==> src/rtl/btn_pkg.sv <==
// -----------------------------------------------------------------------------
// btn_pkg
// Shared definitions for the push-button conditioner:
//   - btn_state_e : per-button debounce FSM states
//   - BTN_*       : bit index of each board button in the 5-bit output vectors
//   - cnt_width() : counter width large enough to hold the largest cycle count
// -----------------------------------------------------------------------------
package btn_pkg;

  typedef enum logic [1:0] {
    ST_IDLE         = 2'd0,
    ST_PRESS_WAIT   = 2'd1,
    ST_HELD         = 2'd2,
    ST_RELEASE_WAIT = 2'd3
  } btn_state_e;

  localparam int NUM_BTNS = 5;
  localparam int BTN_C    = 4;
  localparam int BTN_L    = 3;
  localparam int BTN_R    = 2;
  localparam int BTN_U    = 1;
  localparam int BTN_D    = 0;

  // One spare bit above clog2 so a counter compared against the largest
  // parameter can reach it and still saturate without wrapping.
  function automatic int cnt_width(input int a, input int b, input int c);
    int m;
    m = a;
    if (b > m) m = b;
    if (c > m) m = c;
    return $clog2(m) + 1;
  endfunction

endpackage

==> src/rtl/btn_debounce_cell.sv <==
// -----------------------------------------------------------------------------
// btn_debounce_cell
// One button: 2-flop synchronizer, debounce FSM with a saturating stable-cycle
// counter, registered level / press / release outputs. With BTN_AUTOREPEAT_EN
// defined, a held button whose rpt_en_i is high also emits auto-repeat presses.
//
// Ports:
//   clk        system clock, rising edge
//   reset      asynchronous, active-low
//   raw_i      raw bouncing button, asynchronous to clk, active-high
//   rpt_en_i   allow auto-repeat for this button (only with BTN_AUTOREPEAT_EN)
//   level_o    debounced level
//   press_o    one-cycle pulse per accepted press or auto-repeat
//   release_o  one-cycle pulse per accepted release
//
// Configuration macro: BTN_AUTOREPEAT_EN
// -----------------------------------------------------------------------------
module btn_debounce_cell
  import btn_pkg::*;
#(
  parameter int DB_CYCLES     = 1000000,
  parameter int REPEAT_DELAY  = 50000000,
  parameter int REPEAT_PERIOD = 10000000
) (
  input  logic clk,
  input  logic reset,
  input  logic raw_i,
  input  logic rpt_en_i,
  output logic level_o,
  output logic press_o,
  output logic release_o
);

  localparam int CW = cnt_width(DB_CYCLES, REPEAT_DELAY, REPEAT_PERIOD);
  localparam logic [CW-1:0] DB_CNT  = CW'(DB_CYCLES);
  localparam logic [CW-1:0] CNT_ONE = CW'(1);

  logic          sync_meta_q, sync_q;
  btn_state_e    state_q, state_d;
  logic [CW-1:0] cnt_q, cnt_d;
  logic          level_q, level_d;
  logic          press_q, press_d;
  logic          release_q, release_d;

`ifdef BTN_AUTOREPEAT_EN
  localparam logic [CW-1:0] RD_LAST = CW'(REPEAT_DELAY - 1);
  localparam logic [CW-1:0] RP_LAST = CW'(REPEAT_PERIOD - 1);

  // rpt_cnt_q counts HELD cycles since the last press pulse; rpt_periodic_q
  // selects between the initial delay and the repeat period.
  logic [CW-1:0] rpt_cnt_q, rpt_cnt_d;
  logic          rpt_periodic_q, rpt_periodic_d;
`else
  logic unused_rpt_en;
  assign unused_rpt_en = rpt_en_i;
`endif

  always_comb begin
    // NOTE: every always_comb output gets a default first so no path
    // leaves it unassigned, which would infer a latch.
    state_d   = state_q;
    cnt_d     = cnt_q;
    level_d   = level_q;
    press_d   = 1'b0;
    release_d = 1'b0;
`ifdef BTN_AUTOREPEAT_EN
    rpt_cnt_d      = rpt_cnt_q;
    rpt_periodic_d = rpt_periodic_q;
`endif

    unique case (state_q)
      ST_IDLE: begin
        if (sync_q) begin
          state_d = ST_PRESS_WAIT;
          cnt_d   = CNT_ONE;
        end
      end

      ST_PRESS_WAIT: begin
        if (!sync_q) begin
          state_d = ST_IDLE;  // bounce: drop silently
        end else if (cnt_q == DB_CNT) begin
          state_d = ST_HELD;
          press_d = 1'b1;
          level_d = 1'b1;
`ifdef BTN_AUTOREPEAT_EN
          rpt_cnt_d      = '0;
          rpt_periodic_d = 1'b0;
`endif
        end else if (cnt_q != '1) begin
          cnt_d = cnt_q + CNT_ONE;
        end
      end

      ST_HELD: begin
        if (!sync_q) begin
          state_d = ST_RELEASE_WAIT;
          cnt_d   = CNT_ONE;
        end
`ifdef BTN_AUTOREPEAT_EN
        else if (rpt_en_i) begin
          if (rpt_cnt_q == (rpt_periodic_q ? RP_LAST : RD_LAST)) begin
            press_d        = 1'b1;
            rpt_cnt_d      = '0;
            rpt_periodic_d = 1'b1;
          end else if (rpt_cnt_q != '1) begin
            rpt_cnt_d = rpt_cnt_q + CNT_ONE;
          end
        end
`endif
      end

      ST_RELEASE_WAIT: begin
        // Repeat counter is left untouched here, so a release bounce only
        // pauses auto-repeat instead of restarting its timing.
        if (sync_q) begin
          state_d = ST_HELD;
        end else if (cnt_q == DB_CNT) begin
          state_d   = ST_IDLE;
          release_d = 1'b1;
          level_d   = 1'b0;
        end else if (cnt_q != '1) begin
          cnt_d = cnt_q + CNT_ONE;
        end
      end

      default: state_d = ST_IDLE;
    endcase
  end

  // NOTE: sequential state uses non-blocking assignments only, so every flop
  // samples pre-edge values regardless of statement order.
  always_ff @(posedge clk or negedge reset) begin
    if (!reset) begin
      sync_meta_q <= 1'b0;
      sync_q      <= 1'b0;
      state_q     <= ST_IDLE;
      cnt_q       <= '0;
      level_q     <= 1'b0;
      press_q     <= 1'b0;
      release_q   <= 1'b0;
`ifdef BTN_AUTOREPEAT_EN
      rpt_cnt_q      <= '0;
      rpt_periodic_q <= 1'b0;
`endif
    end else begin
      sync_meta_q <= raw_i;
      sync_q      <= sync_meta_q;
      state_q     <= state_d;
      cnt_q       <= cnt_d;
      level_q     <= level_d;
      press_q     <= press_d;
      release_q   <= release_d;
`ifdef BTN_AUTOREPEAT_EN
      rpt_cnt_q      <= rpt_cnt_d;
      rpt_periodic_q <= rpt_periodic_d;
`endif
    end
  end

  assign level_o   = level_q;
  assign press_o   = press_q;
  assign release_o = release_q;

endmodule

==> src/rtl/push_button_conditioner.sv <==
// -----------------------------------------------------------------------------
// push_button_conditioner
// Conditions the five board push-buttons {C,L,R,U,D} into debounced levels and
// one-cycle press / release pulses. Each button is an independent
// btn_debounce_cell; several buttons may pulse in the same cycle.
//
// Ports:
//   clk          system clock, rising edge
//   reset        asynchronous, active-low
//   C,L,R,U,D    raw bouncing buttons, asynchronous, active-high
//   btn_level    debounced levels,  bits {C,L,R,U,D} = [4:0]
//   btn_press    press / auto-repeat pulses, same order
//   btn_release  release pulses, same order
//   any_press    OR of btn_press in the same cycle
//
// Configuration macro: BTN_AUTOREPEAT_EN -- U and D auto-repeat while held.
// -----------------------------------------------------------------------------
module push_button_conditioner
  import btn_pkg::*;
#(
  parameter int DB_CYCLES     = 1000000,
  parameter int REPEAT_DELAY  = 50000000,
  parameter int REPEAT_PERIOD = 10000000
) (
  input  logic                clk,
  input  logic                reset,
  input  logic                C,
  input  logic                L,
  input  logic                R,
  input  logic                U,
  input  logic                D,
  output logic [NUM_BTNS-1:0] btn_level,
  output logic [NUM_BTNS-1:0] btn_press,
  output logic [NUM_BTNS-1:0] btn_release,
  output logic                any_press
);

  logic [NUM_BTNS-1:0] raw;
  assign raw = {C, L, R, U, D};

  for (genvar i = 0; i < NUM_BTNS; i++) begin : g_cell
    btn_debounce_cell #(
      .DB_CYCLES     (DB_CYCLES),
      .REPEAT_DELAY  (REPEAT_DELAY),
      .REPEAT_PERIOD (REPEAT_PERIOD)
    ) u_cell (
      .clk       (clk),
      .reset     (reset),
      .raw_i     (raw[i]),
      .rpt_en_i  ((i == BTN_U) || (i == BTN_D)),
      .level_o   (btn_level[i]),
      .press_o   (btn_press[i]),
      .release_o (btn_release[i])
    );
  end

  // Derived from registered pulses, so it is itself glitch-free and is
  // cleared by reset along with them.
  assign any_press = |btn_press;

endmodule

==> config.mk <==
export PLATFORM = asap7
export DESIGN_NAME = push_button_conditioner
export DESIGN_NICKNAME = d
export VERILOG_FILES = /design/src/rtl/btn_pkg.sv /design/src/rtl/btn_debounce_cell.sv /design/src/rtl/push_button_conditioner.sv
export SDC_FILE = /design/constraint.sdc
export NUM_CORES = 1
export LEC_CHECK = 0
export ABC_AREA = 1
export BUFFER_PORTS_ARGS = -buffer_cell BUFx3_ASAP7_75t_R
export CAP_MARGIN = 10
export CORE_AREA = 1 1 24.1 24.3
export CORNER = TC
export CTS_BUF_LIST = BUFx4_ASAP7_75t_R BUFx8_ASAP7_75t_R
export DETAILED_ROUTE_END_ITERATION = 6
export DIE_AREA = 0 0 25.1 25.3
export HOLD_SLACK_MARGIN = 8.0
export PLACE_DENSITY_LB_ADDON = 0.1
export RECOVER_POWER = 100
export SYNTH_ARGS = -nofsm -noshare
export SYNTH_HDL_FRONTEND = slang
export SYNTH_SLANG_ARGS = --single-unit
==> constraint.sdc <==
# times in ps, capacitances in fF
create_clock -name clk -period 780 [get_ports clk]
set_clock_uncertainty 5 [all_clocks]
set_input_delay 195 -clock clk [delete_from_list [all_inputs] [get_ports clk]]
set_output_delay 195 -clock clk [all_outputs]
set_load 1 [all_outputs]
After elaboration in Yosys (flattened, before gate mapping):

Index checks and enable logic that the tools add are counted.

* add/sub/neg operators: 5
* equality and inequality tests: 65
* mux-type cells: 120
* reductions and logical operators: 26

Operators by type and width (number)
* $mux W27: 30
* $pmux W27 S4: 5
* $add A27 B1 Y27 const B: 5
* $eq A27 B20 Y1 const B: 5
* $ne A27 B27 Y1 const B: 5
* $mux W2: 30
* $mux W1: 45
* $ne A2 B1 Y1 const B: 20
* $pmux W2 S4: 5
* $reduce_and A4 Y1: 10
* $reduce_and A5 Y1: 5
* $eq A2 B2 Y1 const B: 10
* $ne A2 B2 Y1 const B: 10
* $ne A3 B1 Y1 const B: 5
* $ne A3 B3 Y1 const B: 5
* $eq A2 B1 Y1 const B: 5
* $logic_not A2 Y1: 5
* $pmux W1 S2: 5
* $reduce_bool A2 Y1: 5
* $reduce_or A5 Y1: 1

* bits in registers: 170
* input port bits: 7
* output and inout port bits: 16
* logic and storage cells: 251

Depth between registers and ports, before layout:

Gate-level depths: netlist of run 1.

* depth in word-level cells: 5
* depth in mapped cells: 12
* mapped depth without buffers: 10

By module:

Synthesis of run 1 repeated with hierarchy kept, for this count alone.

* cells, all modules: 1683
* area total of the unflattened synthesis: 220.289 µm²

By module, submodules not included
* btn_debounce_cell (g_cell[0].u_cell ...): times used 4, cells each 334, area an instance 43.725 µm², seq. area each 12.889 µm²
* btn_debounce_cell (g_cell[4].u_cell): times used 1, cells each 341, area an instance 44.673 µm², seq. area each 12.889 µm²
* push_button_conditioner: times used 1, cells each 6, area an instance 0.714 µm², seq. area each 0.000 µm²

Least setup slack after synthesis of run 1:

Ideal clock, no wire load.

* path type: reg-to-reg
* from: register g_cell[1].u_cell.cnt_q[0]
* to: register g_cell[1].u_cell.cnt_q[14]
* library setup time: 28.5 ps
* arrival time: 302.6 ps
* required time: 746.5 ps
* slack: 443.9 ps
* stages on the path, launching flop included: 10
* buffers on the path: 1
* clock period less this slack: 336.1 ps
* path through: DFFASRHQNx1 > NOR2x1 > NAND2x1 > NOR2x2 > NAND2x2 > NOR3x1 > NOR2x2 > INVx1 > BUFx3 > OAI22x1

* longest elaborated chain between the ends: 5
* elaborated cells between the ends (all ways): 8
* classes of those cells: add/sub (1); eq/ne (2); mux (5)

RTL lines
* start, declared: line btn_debounce_cell.sv:40 `logic [CW-1:0] cnt_q, cnt_d;`
* start signal, assigned: line btn_debounce_cell.sv:150 `cnt_q <= cnt_d;`
* $add A27 B1 Y27 / $ne A27 B27 Y1 (equally long branches)
* $mux W27: line btn_debounce_cell.sv:90, btn_debounce_cell.sv:122
* $mux W27 *: line btn_debounce_cell.sv:118 `end else if (cnt_q == DB_CNT) begin`
* $mux W27, on equally long branches: line btn_debounce_cell.sv:116, btn_debounce_cell.sv:80
* $pmux W27 S4 *: line btn_debounce_cell.sv:71 `unique case (state_q)`

Every way passes the cells marked *; elsewhere a longest branch is shown, timed or not. The select of a mux whose other input is x is not followed.
A chain may end at the register's enable or synchronous reset.

Worst setup path in the final report of run 1:

* from: register g_cell[4].u_cell.state_q[0]
* to: register g_cell[4].u_cell.cnt_q[26]

* longest elaborated chain between the ends: 3
* elaborated cells between the ends (all ways): 10
* classes of those cells: eq/ne (7); mux (1); reduce/logical (2)

RTL lines
* start, declared: line btn_debounce_cell.sv:39 `btn_state_e state_q, state_d;`
* start signal, assigned: line btn_debounce_cell.sv:149 `state_q <= state_d;`
* $eq A2 B2 Y1, or another cell as far along: line btn_debounce_cell.sv:71
* $ne A2 B2 Y1 (no source line) / $ne A2 B1 Y1 (equally long branches)
* $reduce_and A4 Y1 (no source line)
* end signal, assigned: line btn_debounce_cell.sv:150
* end, declared: line btn_debounce_cell.sv:40

Several ways; a longest one is shown, not always the timed one.

==> results of run 1 <==
## where the power goes
group	internal [mW]	total, mW	leakage [nW]	switching [mW]
combinational	0.0199	0.0670	105	0.0470
clock	0.0905	0.195	5.85	0.105
sequential	0.165	0.177	25.4	0.0120
total	0.276	0.440	136	0.164
## registers in the layout, indices dropped and copies added (netlist names)
signal,cells
g_cell.u_cell.cnt_q,135
g_cell.u_cell.level_o,5
g_cell.u_cell.press_o,5
g_cell.u_cell.release_o,5
g_cell.u_cell.state_q,10
g_cell.u_cell.sync_meta_q,5
g_cell.u_cell.sync_q,5
## final cells by class
type / instances / share of cell area [%]
Multi-Input combinational cell: 978 / 53.07
Sequential cell: 170 / 32.85
Inverter: 192 / 4.281
Tie cell: 170 / 3.790
Tap cell: 172 / 2.557
Clock buffer: 19 / 1.695
Timing Repair Buffer: 29 / 1.078
Clock inverter: 13 / 0.6838
## synthesized netlist by cell type, drive strengths merged
master and n:
AND3 38, OR5 1, XOR2 51, TIEHI 1, INV 192, NAND2 187, OR3 26, OA21 12
NOR3 20, DFFASRHQN 170, AND4 12, OR4 7, XNOR2 9, OAI21 192, AOI21 48, AO21 21
NOR2 229, AND2 61, BUF 81, OAI22 21, OR2 4, NAND3 39
## metal layers
layer / vias to the layer above / global-route usage (%) / wire length [um]
M1: 4581 / - / -
M2: 6775 / 16.25 / 1547
M4: 46 / 1.540 / 103
M3: 209 / 13.54 / 1719
M7: - / 0 / 0
M5: 0 / 1.644 / 52
M6: 0 / 0 / 0
## cell families (layout without fill, tap and decap cells)
| kind of cell | after synthesis | in the layout | synth area share (%) |
|---|---|---|---|
| xor+xnor | 60 | 60 | 5.226 |
| flops | 170 | 170 | 35.00 |
| other cells | 1 | 170 | 0.02375 |
| simple gates | 624 | 624 | 33.04 |
| compound gates | 294 | 294 | 18.53 |
| buf+inv | 273 | 253 | 8.187 |
## worst min-delay path by stage
stage,from,endpoint,slack (ps),cells after the start
4_1_cts,g_cell[4].u_cell.sync_meta_q,g_cell[4].u_cell.sync_q,40,1
3_5_place_dp,g_cell[3].u_cell.sync_meta_q,g_cell[3].u_cell.sync_q,42,1
3_3_place_gp,g_cell[3].u_cell.sync_meta_q,g_cell[3].u_cell.sync_q,43,1
2_1_floorplan,g_cell[0].u_cell.sync_meta_q,g_cell[0].u_cell.sync_q,42,1
6_report,g_cell[4].u_cell.sync_meta_q,g_cell[4].u_cell.sync_q,39,1
5_1_grt,g_cell[4].u_cell.sync_meta_q,g_cell[4].u_cell.sync_q,40,1
==> metrics.txt, run 1 <==
number of buffers created by CTS=17; pwr/cell area=2241 mW/mm^2; global-route usage over all layers=6.769%; synthesized flop and latch total=170; Leak=136.1 nW; critical path depth=8; gr ovfl total=0; total placed cells including tap cells=1711; hold buffers post-CTS=0; Max VDD drop=0.9403 mV; chip height=25.30 um; Final HPWL DP=2424 um; Critical Path Sink=g_cell[4].u_cell.cnt_q[26]; die area=635.0 um^2; number of global-route vias before repair=10700; CP Buf/Inv Count=0; drt initial violations=142; # setup viols final=0; Root Driver=BUFx8; Data required, critical path=820 ps; Final #Nets=1565; H-tree depth=4; Antenna Violating Nets Remaining=0; WL final=3421 um; fmax=1666 MHz; top cell type's share of synthesized area=35.00%; Final Cycle Share=76.94%; post-synth top area cell=DFFASRHQNx1; minimum hold slack=39.21 ps; number of vias per cell=6.662; # fillers=2775; clock transition at the registers of the reported paths=19 ps; startpoint class of the critical path=register; Rows=86; Mapped Avg Cell Area=0.1295 um^2; r2r setup slk=180 ps; cell area after placement=192.5 um^2; first-pass GRT wire length=5526 um; Critical-path top delay cell=NOR2x1; largest net degree at the start of global routing=87; Max Slew Vio Count=157; Finished Core Util=36.64%; die width=25.10 um; most frequent cells in the layout=223 x NOR2x1, 192 x INVx1, 192 x OAI21x1; Clock Path Buffers=2; CP delay by family, top=simple AND/OR/NAND/NOR gates; unrepaired setup endpoints after global routing=false; GPL Wtd Cong=0.5363; Syn-to-layout area delta=6.532%; share of layout cells above drive strength 1=13.56%; worst min path class=reg2reg; Worst R2R Path Depth=8; Worst-Skew Late Latency=72 ps; worst slack, placed=293.2 ps; most common cell after layout, fill and taps aside=NOR2x1; Worst Path Arrival=640 ps; run status=complete, but fails checks; Syn Inst Count=1422; Final Power=439.6 uW; Unique masters post-synth=30; Sequential cell area=64.44 um^2; Critical R2R Capture=g_cell[4].u_cell.cnt_q[26]; Worst Path Max Fanout=42; Crit Reg-Reg Startpoint=g_cell[4].u_cell.state_q[0]; failing checks=capacitance limit, slew limit; DR vias=11610; # diodes=0; Hold Violations, Final=0; Critical path origin=g_cell[4].u_cell.state_q[0]; Non-Filler Instances=1743; yosys warns=1; Max stage delay on crit path=217 ps; worst setup path category=reg2reg; post-synthesis sequential area ratio=35.00%; final setup margin=179.8 ps; Max-slew headroom=-44.08%; post-route setup TNS=0 ps; critical path capture point type=register; post-CTS setup buffers=0; Post-CTS Resized=0; drt first pass iters=3; IO Count=23; # DRC=0; Clock Sinks=170; Multi-input gate area=104.1 um^2; initial core utilization=34.39%; crit-path cells=NOR2x1 -> NAND2x1 -> NOR2x1 -> NAND2x1 -> OAI21x1 -> NOR2x1 -> NAND2x1 -> OAI21x1; leading post-synthesis cells by cell area=DFFASRHQNx1 35%, OAI21x1 12%, NOR2x1 10%; Max-cap violations=1; min Tclk post-route=600.2 ps; Core Area=535.4 um^2; worst-margin pin slew=461.1 ps; Cell Area, Synth=184.1 um^2; I/O Buffers=22; Design Area, Final=196.2 um^2; Avg WL per Cell=1.963 um; CTS tree=done
Power figures use the tool's default switching activity.
==> run 2, diff against run 1 <==
==> constraint.sdc (replaced) <==
# times in ps, capacitances in fF
create_clock -name clk -period 550 [get_ports clk]
set_clock_uncertainty 5 [all_clocks]
set_input_delay 137.5 -clock clk [delete_from_list [all_inputs] [get_ports clk]]
set_output_delay 137.5 -clock clk [all_outputs]
set_load 1 [all_outputs]
==> run 2 against run 1 <==
  * The run ends with slew limit unresolved
  * Highest routed layer unchanged
  * Sequential share of layout area is 0.10 points lower
  * Final area increased by 0.30%
  * Power rose by 40%
  * First-iteration DRC count up 44%
  * Critical endpoint is now g_cell[4].u_cell.cnt_q[25]
  * Maximum frequency is 26% higher
  * Cell count up 0.34%
  * Combinational power rose by 44%
  * Setup slack worse by 100 ps
  * Via count is 0.59% lower
  * Largest power group unchanged
  * Non-clock buffer count up 8
  * Critical path depth unchanged
==> metrics.txt, run 2 (synthesis results as in run 1) <==
unrepaired setup endpoints after global routing=false; most flop-heavy register=g_cell.u_cell.cnt_q; I/O Buffers=22 (unchanged); startpoint class of the critical path=register; failing checks=slew limit; Psw=219.1 uW (+34%); Max Slew Vio Count=83 (-47%); Clock Path Buffers=2 (unchanged); first-pass GRT wire length=5589 um (+1.1%); Highest Signal Layer=M5; Final HPWL DP=2457 um (+1.4%); number of vias per cell=6.600 (-0.93%); Clock Sinks=170 (unchanged); Worst-Skew Late Latency=69 ps (-3 ps); # diodes=0 (unchanged); Max stage delay on crit path=108 ps (-109 ps); min Tclk post-route=474.4 ps (-125.7 ps); worst min path class=reg2reg; Core Area=535.4 um^2 (unchanged); critical path capture point type=register; Hold Violations, Final=0 (unchanged); global-route usage over all layers=6.843% (+0.075 points); WL final=3467 um (+1.3%); Final Cycle Share=86.26% (+9.3 points); Max-cap violations=0 (-1); minimum hold slack=41.68 ps (+2.467 ps); Antenna Violating Nets Remaining=0 (unchanged); most frequent cells in the layout=223 x NOR2x1, 192 x OAI21x1, 191 x INVx1; chip height=25.30 um (unchanged); Avg WL per Cell=1.982 um (+1.0%); most common cell after layout, fill and taps aside=NOR2x1; clock share of power=43.6% (-0.8 points); worst-margin pin slew=436.9 ps (-24.15 ps); M4 routed WL=99 um (-3.9%); Leak=137.0 nW (+0.71%); Data required, critical path=591 ps (-229 ps); pwr/cell area=3131 mW/mm^2 (+40%); DR WL M3=1727 um (+0.47%); Crit Reg-Reg Startpoint=g_cell[4].u_cell.cnt_q[0]; die width=25.10 um (unchanged); largest net degree at the start of global routing=83 (-4.6%); post-CTS setup buffers=0 (unchanged); r2r setup slk=76 ps (-104 ps); Root Driver=BUFx8; fmax=2108 MHz (+26%); run status=complete, but fails checks; die area=635.0 um^2 (unchanged); CTS tree=done; initial core utilization=34.39% (unchanged); Worst R2R Path Depth=8 (unchanged); number of global-route vias before repair=10840 (+1.3%); gr ovfl total=0 (unchanged); Worst Path Arrival=516 ps (-124 ps); Top Registers=g_cell.u_cell.cnt_q x135, g_cell.u_cell.state_q x10; Rows=86 (unchanged); Syn-to-layout area delta=6.857%; post-route setup TNS=0 ps (unchanged); # DRC=0 (unchanged); hold buffers post-CTS=0 (unchanged); drt first pass iters=4 (+1); crit-path cells=NOR2x1 -> NAND2x1 -> NOR2x2 -> NAND2x2 -> NOR3x2 -> NOR2x1 -> NAND2x1 -> OAI21x1; Critical Path Sink=g_cell[4].u_cell.cnt_q[25]; Post-CTS Resized=0 (unchanged); Final #Nets=1573 (+0.51%); GPL Wtd Cong=0.5369 (+0.11%); Critical R2R Capture=g_cell[4].u_cell.cnt_q[25]; number of buffers created by CTS=17 (unchanged); Gate power share=15.6% (+0.4 points); drt initial violations=204 (+44%); Critical path origin=g_cell[4].u_cell.cnt_q[0]; max reg flops=135 (unchanged); Max-slew headroom=-36.54% (+7.5 points); Flop pwr share=40.7% (+0.4 points); worst setup path category=reg2reg; IO Count=23 (unchanged); Worst Path Max Fanout=19 (-55%); M2 Wirelength=1574 um (+1.7%); # setup viols final=0 (unchanged); Critical-path top delay cell=NOR2x1; DR vias=11540 (-0.59%); clock transition at the registers of the reported paths=17 ps (about the same); Power Internal=397.0 uW (+44%); share of layout cells above drive strength 1=14.01% (+0.46 points); Max VDD drop=1.271 mV (+35%); sw frac=35.55% (-1.7 points); H-tree depth=4 (unchanged)
run 2: changes by cell type in the layout (fill, tap and decap cells not counted), moves of 2 or more:
cell,before,now
BUFx3,0,3
BUFx2,29,31
INVx5,3,0
INVx2,0,4
BUFx6f,0,3
INVx3,7,3
BUFx4,0,2
run 2: power groups by stage:
stage | logic (mW) | clock network (mW) | registers [mW]
after CTS | 0.0986 | 0.278 | 0.252
after global placement | 0.0980 | 0 | 0.258
final | 0.0963 | 0.269 | 0.251
after global routing | 0.103 | 0.290 | 0.252
after detailed placement | 0.0984 | 0 | 0.258
after floorplan | 0.0852 | 0 | 0.254
run 2: cell type report:
class                   instances  area [um^2]
inverters                     192        8.427
fillers                      2732        338.6
repair buffers                 37        2.960
well taps                     172        5.016
clock inverters                 8       0.5540
flip-flops and latches        170        64.44
multi-input cells             978        104.2
clock buffers                  22        3.703
tie cells                     170        7.436
run 2: worst min path at each step:
stage	from	end	slack (ps)	cells past startpoint
detailed placement	g_cell[3].u_cell.sync_meta_q	g_cell[3].u_cell.sync_q	42	1
floorplan	g_cell[0].u_cell.sync_meta_q	g_cell[0].u_cell.sync_q	42	1
finish	g_cell[3].u_cell.sync_meta_q	g_cell[3].u_cell.sync_q	42	1
global route	g_cell[3].u_cell.sync_meta_q	g_cell[3].u_cell.sync_q	43	1
global placement	g_cell[3].u_cell.sync_meta_q	g_cell[3].u_cell.sync_q	42	1
CTS	g_cell[3].u_cell.sync_meta_q	g_cell[3].u_cell.sync_q	42	1
run 2: stage by stage:
step	power [mW]	cells	cell area, um^2	setup slack, ps	util [%]
after detailed placement	0.3560	1719	193.5	108.4	36.13
after global placement	0.3556	1719	193.5	113.7	36.13
after global routing	0.6451	1749	196.8	50.26	36.75
after CTS	0.6286	1749	197.7	107.5	36.93
final	0.6162	1749	196.8	75.55	36.75
after floorplan	0.3393	1591	191.5	213.9	-
run 2: worst max-delay path, delay by kind of cell, from the launching register on:
kind | cells | cell delay, ps
compound gates | 1 | 24
flops | 1 | 72
simple gates | 7 | 344
run 2: metal layers:
layer | vias up | track usage (%)
M1 | 4593 | -
M2 | 6726 | 16.41
M3 | 176 | 13.63
M4 | 48 | 1.480
M5 | 0 | 1.827
M6 | 0 | 0
M7 | - | 0
==> run 3, diff against run 2 <==
--- a/config.mk
+++ b/config.mk
@@ -8,6 +8,8 @@
 export ABC_AREA = 1
 export BUFFER_PORTS_ARGS = -buffer_cell BUFx3_ASAP7_75t_R
 export CAP_MARGIN = 10
+export CELL_PAD_IN_SITES_DETAIL_PLACEMENT = 1
+export CELL_PAD_IN_SITES_GLOBAL_PLACEMENT = 2
 export CORE_AREA = 1 1 24.1 24.3
 export CORNER = TC
 export CTS_BUF_LIST = BUFx4_ASAP7_75t_R BUFx8_ASAP7_75t_R
==> run 3 against run 2 <==
  * The run now ends clean
  * Global-route usage rose by 0.47 points
  * Cell count increased by 0.11%
  * Clock power is 4% higher
  * Sequential share of layout area stayed put
  * Critical path depth unchanged
  * Combinational power increased by 0.7%
  * Maximum frequency barely moved
  * Non-clock buffer count is the same
  * Routed wire length up 5.3%
  * First-iteration DRC count is 9.3% lower
  * Core utilization unchanged
  * Setup slack worse by 0.24 ps
  * Critical endpoint is now g_cell[2].u_cell.cnt_q[9]
  * Largest power group unchanged
  * Highest routed layer unchanged
==> metrics.txt, run 3 (synthesis results as in run 1) <==
worst-margin pin slew=317.9 ps (-119.0 ps); CTS tree=done; Hold Violations, Final=0 (unchanged); # fillers=3266 (+20%); GPL Wtd Cong=0.5352 (-0.32%); IO Count=23 (unchanged); M3 Use GR=14.91% (+1.3 points); hold buffers post-CTS=0 (unchanged); r2r setup slk=75 ps (about the same); Antenna Violating Nets Remaining=0 (unchanged); Multi-input gate area=104.2 um^2 (about the same); Critical R2R Capture=g_cell[2].u_cell.cnt_q[9]; cell area after placement=193.3 um^2 (about the same); Leak=137.0 nW (about the same); Data required, critical path=605 ps (+14 ps); final setup margin=75.32 ps (-0.2360 ps); die area=635.0 um^2 (unchanged); Worst R2R Path Depth=8 (unchanged); number of vias per cell=6.599 (about the same); Critical path origin=g_cell[2].u_cell.cnt_q[17]; global-route usage over all layers=7.316% (+0.47 points); Worst-Skew Late Latency=69 ps (about the same); clock transition at the registers of the reported paths=19 ps (+2 ps); drt initial violations=185 (-9.3%); chip height=25.30 um (unchanged); Final Cycle Share=86.31% (about the same); GRT M2 Usage=17.31% (+0.89 points); # setup viols final=0 (unchanged); # diodes=0 (unchanged); initial core utilization=34.39% (unchanged); I/O Buffers=22 (unchanged); fmax=2107 MHz (about the same); Critical Path Sink=g_cell[2].u_cell.cnt_q[9]; worst slack, placed=120.4 ps (+12.05 ps); Post-CTS Resized=0 (unchanged); most frequent cells in the layout=224 x NOR2x1, 192 x OAI21x1, 191 x INVx1; minimum hold slack=41.45 ps (-0.2236 ps); DR vias=11560 (+0.10%); run status=finished clean; drt first pass iters=4 (unchanged); H-tree depth=4 (unchanged); share of layout cells above drive strength 1=14.06% (+0.046 points); Max VDD drop=1.392 mV (+9.5%); Clock Sinks=170 (unchanged); Max-cap violations=0 (unchanged); critical path capture point type=register; Final #Nets=1573 (unchanged); unrepaired setup endpoints after global routing=false; Design Area, Final=196.8 um^2 (unchanged); most common cell after layout, fill and taps aside=NOR2x1; total placed cells including tap cells=1719 (unchanged); most flop-heavy register=g_cell.u_cell.cnt_q; grt M4 use=1.547% (+0.066 points); Max Slew Vio Count=0 (-100%); gr ovfl total=0 (unchanged); worst min path class=reg2reg; Non-Filler Instances=1751 (+0.11%); WL final=3652 um (+5.3%); Final Power=625.6 uW (+1.5%); first-pass GRT wire length=5917 um (+5.9%); # DRC=0 (unchanged); Top Registers=g_cell.u_cell.cnt_q x135, g_cell.u_cell.state_q x10; Clock Path Buffers=2 (unchanged); max reg flops=135 (unchanged); min Tclk post-route=474.7 ps (+0.2360 ps); Core Area=535.4 um^2 (unchanged); Worst Path Arrival=529 ps (+14 ps); number of buffers created by CTS=17 (unchanged); largest net degree at the start of global routing=66 (-20%); Root Driver=BUFx8; gr busiest metal=M2; Finished Core Util=36.75% (unchanged); post-CTS setup buffers=0 (unchanged); Max-slew headroom=0.6643% (+37 points); post-route setup TNS=0 ps (unchanged); Rows=86 (unchanged); Avg WL per Cell=2.086 um (+5.2%); Final HPWL DP=2632 um (+7.1%); Crit Reg-Reg Startpoint=g_cell[2].u_cell.cnt_q[17]; number of global-route vias before repair=11170 (+3.1%); die width=25.10 um (unchanged); startpoint class of the critical path=register; Syn-to-layout area delta=6.857% (unchanged); worst setup path category=reg2reg; Worst Path Max Fanout=29 (+10); Sequential cell area=64.44 um^2 (unchanged); pwr/cell area=3179 mW/mm^2 (+1.5%)
run 3: changes by cell type in the layout (fill, tap and decap cells not counted), sizes merged:
cell,delta
INV,+5
BUF,-3
run 3: where the power goes:
group	leakage [nW]	switching (mW)	internal (mW)
Sequential	25.4	0.0151	0.234
Clock	5.89	0.151	0.128
Combinational	106	0.0689	0.0280
run 3: final cells by class:
cell class	count	area share [%]
Clock buffer	19	1.689
Clock inverter	13	0.5854
Inverter	192	4.275
Multi-Input combinational cell	978	52.94
Sequential cell	170	32.75
Tap cell	172	2.549
Tie cell	170	3.779
Timing Repair Buffer	37	1.430
run 3: layer usage:
layer	share of wire [%]	up-vias	wire length [um]
M2	45	6737	1643
M3	51	174	1854
M5	1.6	0	57
M6	0	0	0
M7	0	-	0
M1	-	4595	-
M4	2.7	49	98
run 3: critical path: stages (launching register included):
cell	delay (ps)
DFFASRHQNx1	80
NOR2x1	29
AND3x1	50
NAND3x1	21
OAI21x1	15
BUFx2	94
NOR2x1	52
INVx2	85
OAI21x1	22
run 3: worst min path at each step:
stage / startpoint / endpoint / slack, ps / depth (start not counted)
floorplan: g_cell[0].u_cell.sync_meta_q / g_cell[0].u_cell.sync_q / 42 / 1
global placement: g_cell[2].u_cell.sync_meta_q / g_cell[2].u_cell.sync_q / 42 / 1
detailed placement: g_cell[1].u_cell.sync_meta_q / g_cell[1].u_cell.sync_q / 42 / 1
CTS: g_cell[2].u_cell.sync_meta_q / g_cell[2].u_cell.sync_q / 42 / 1
global route: g_cell[1].u_cell.sync_meta_q / g_cell[1].u_cell.sync_q / 44 / 1
finish: g_cell[1].u_cell.sync_meta_q / g_cell[1].u_cell.sync_q / 41 / 1
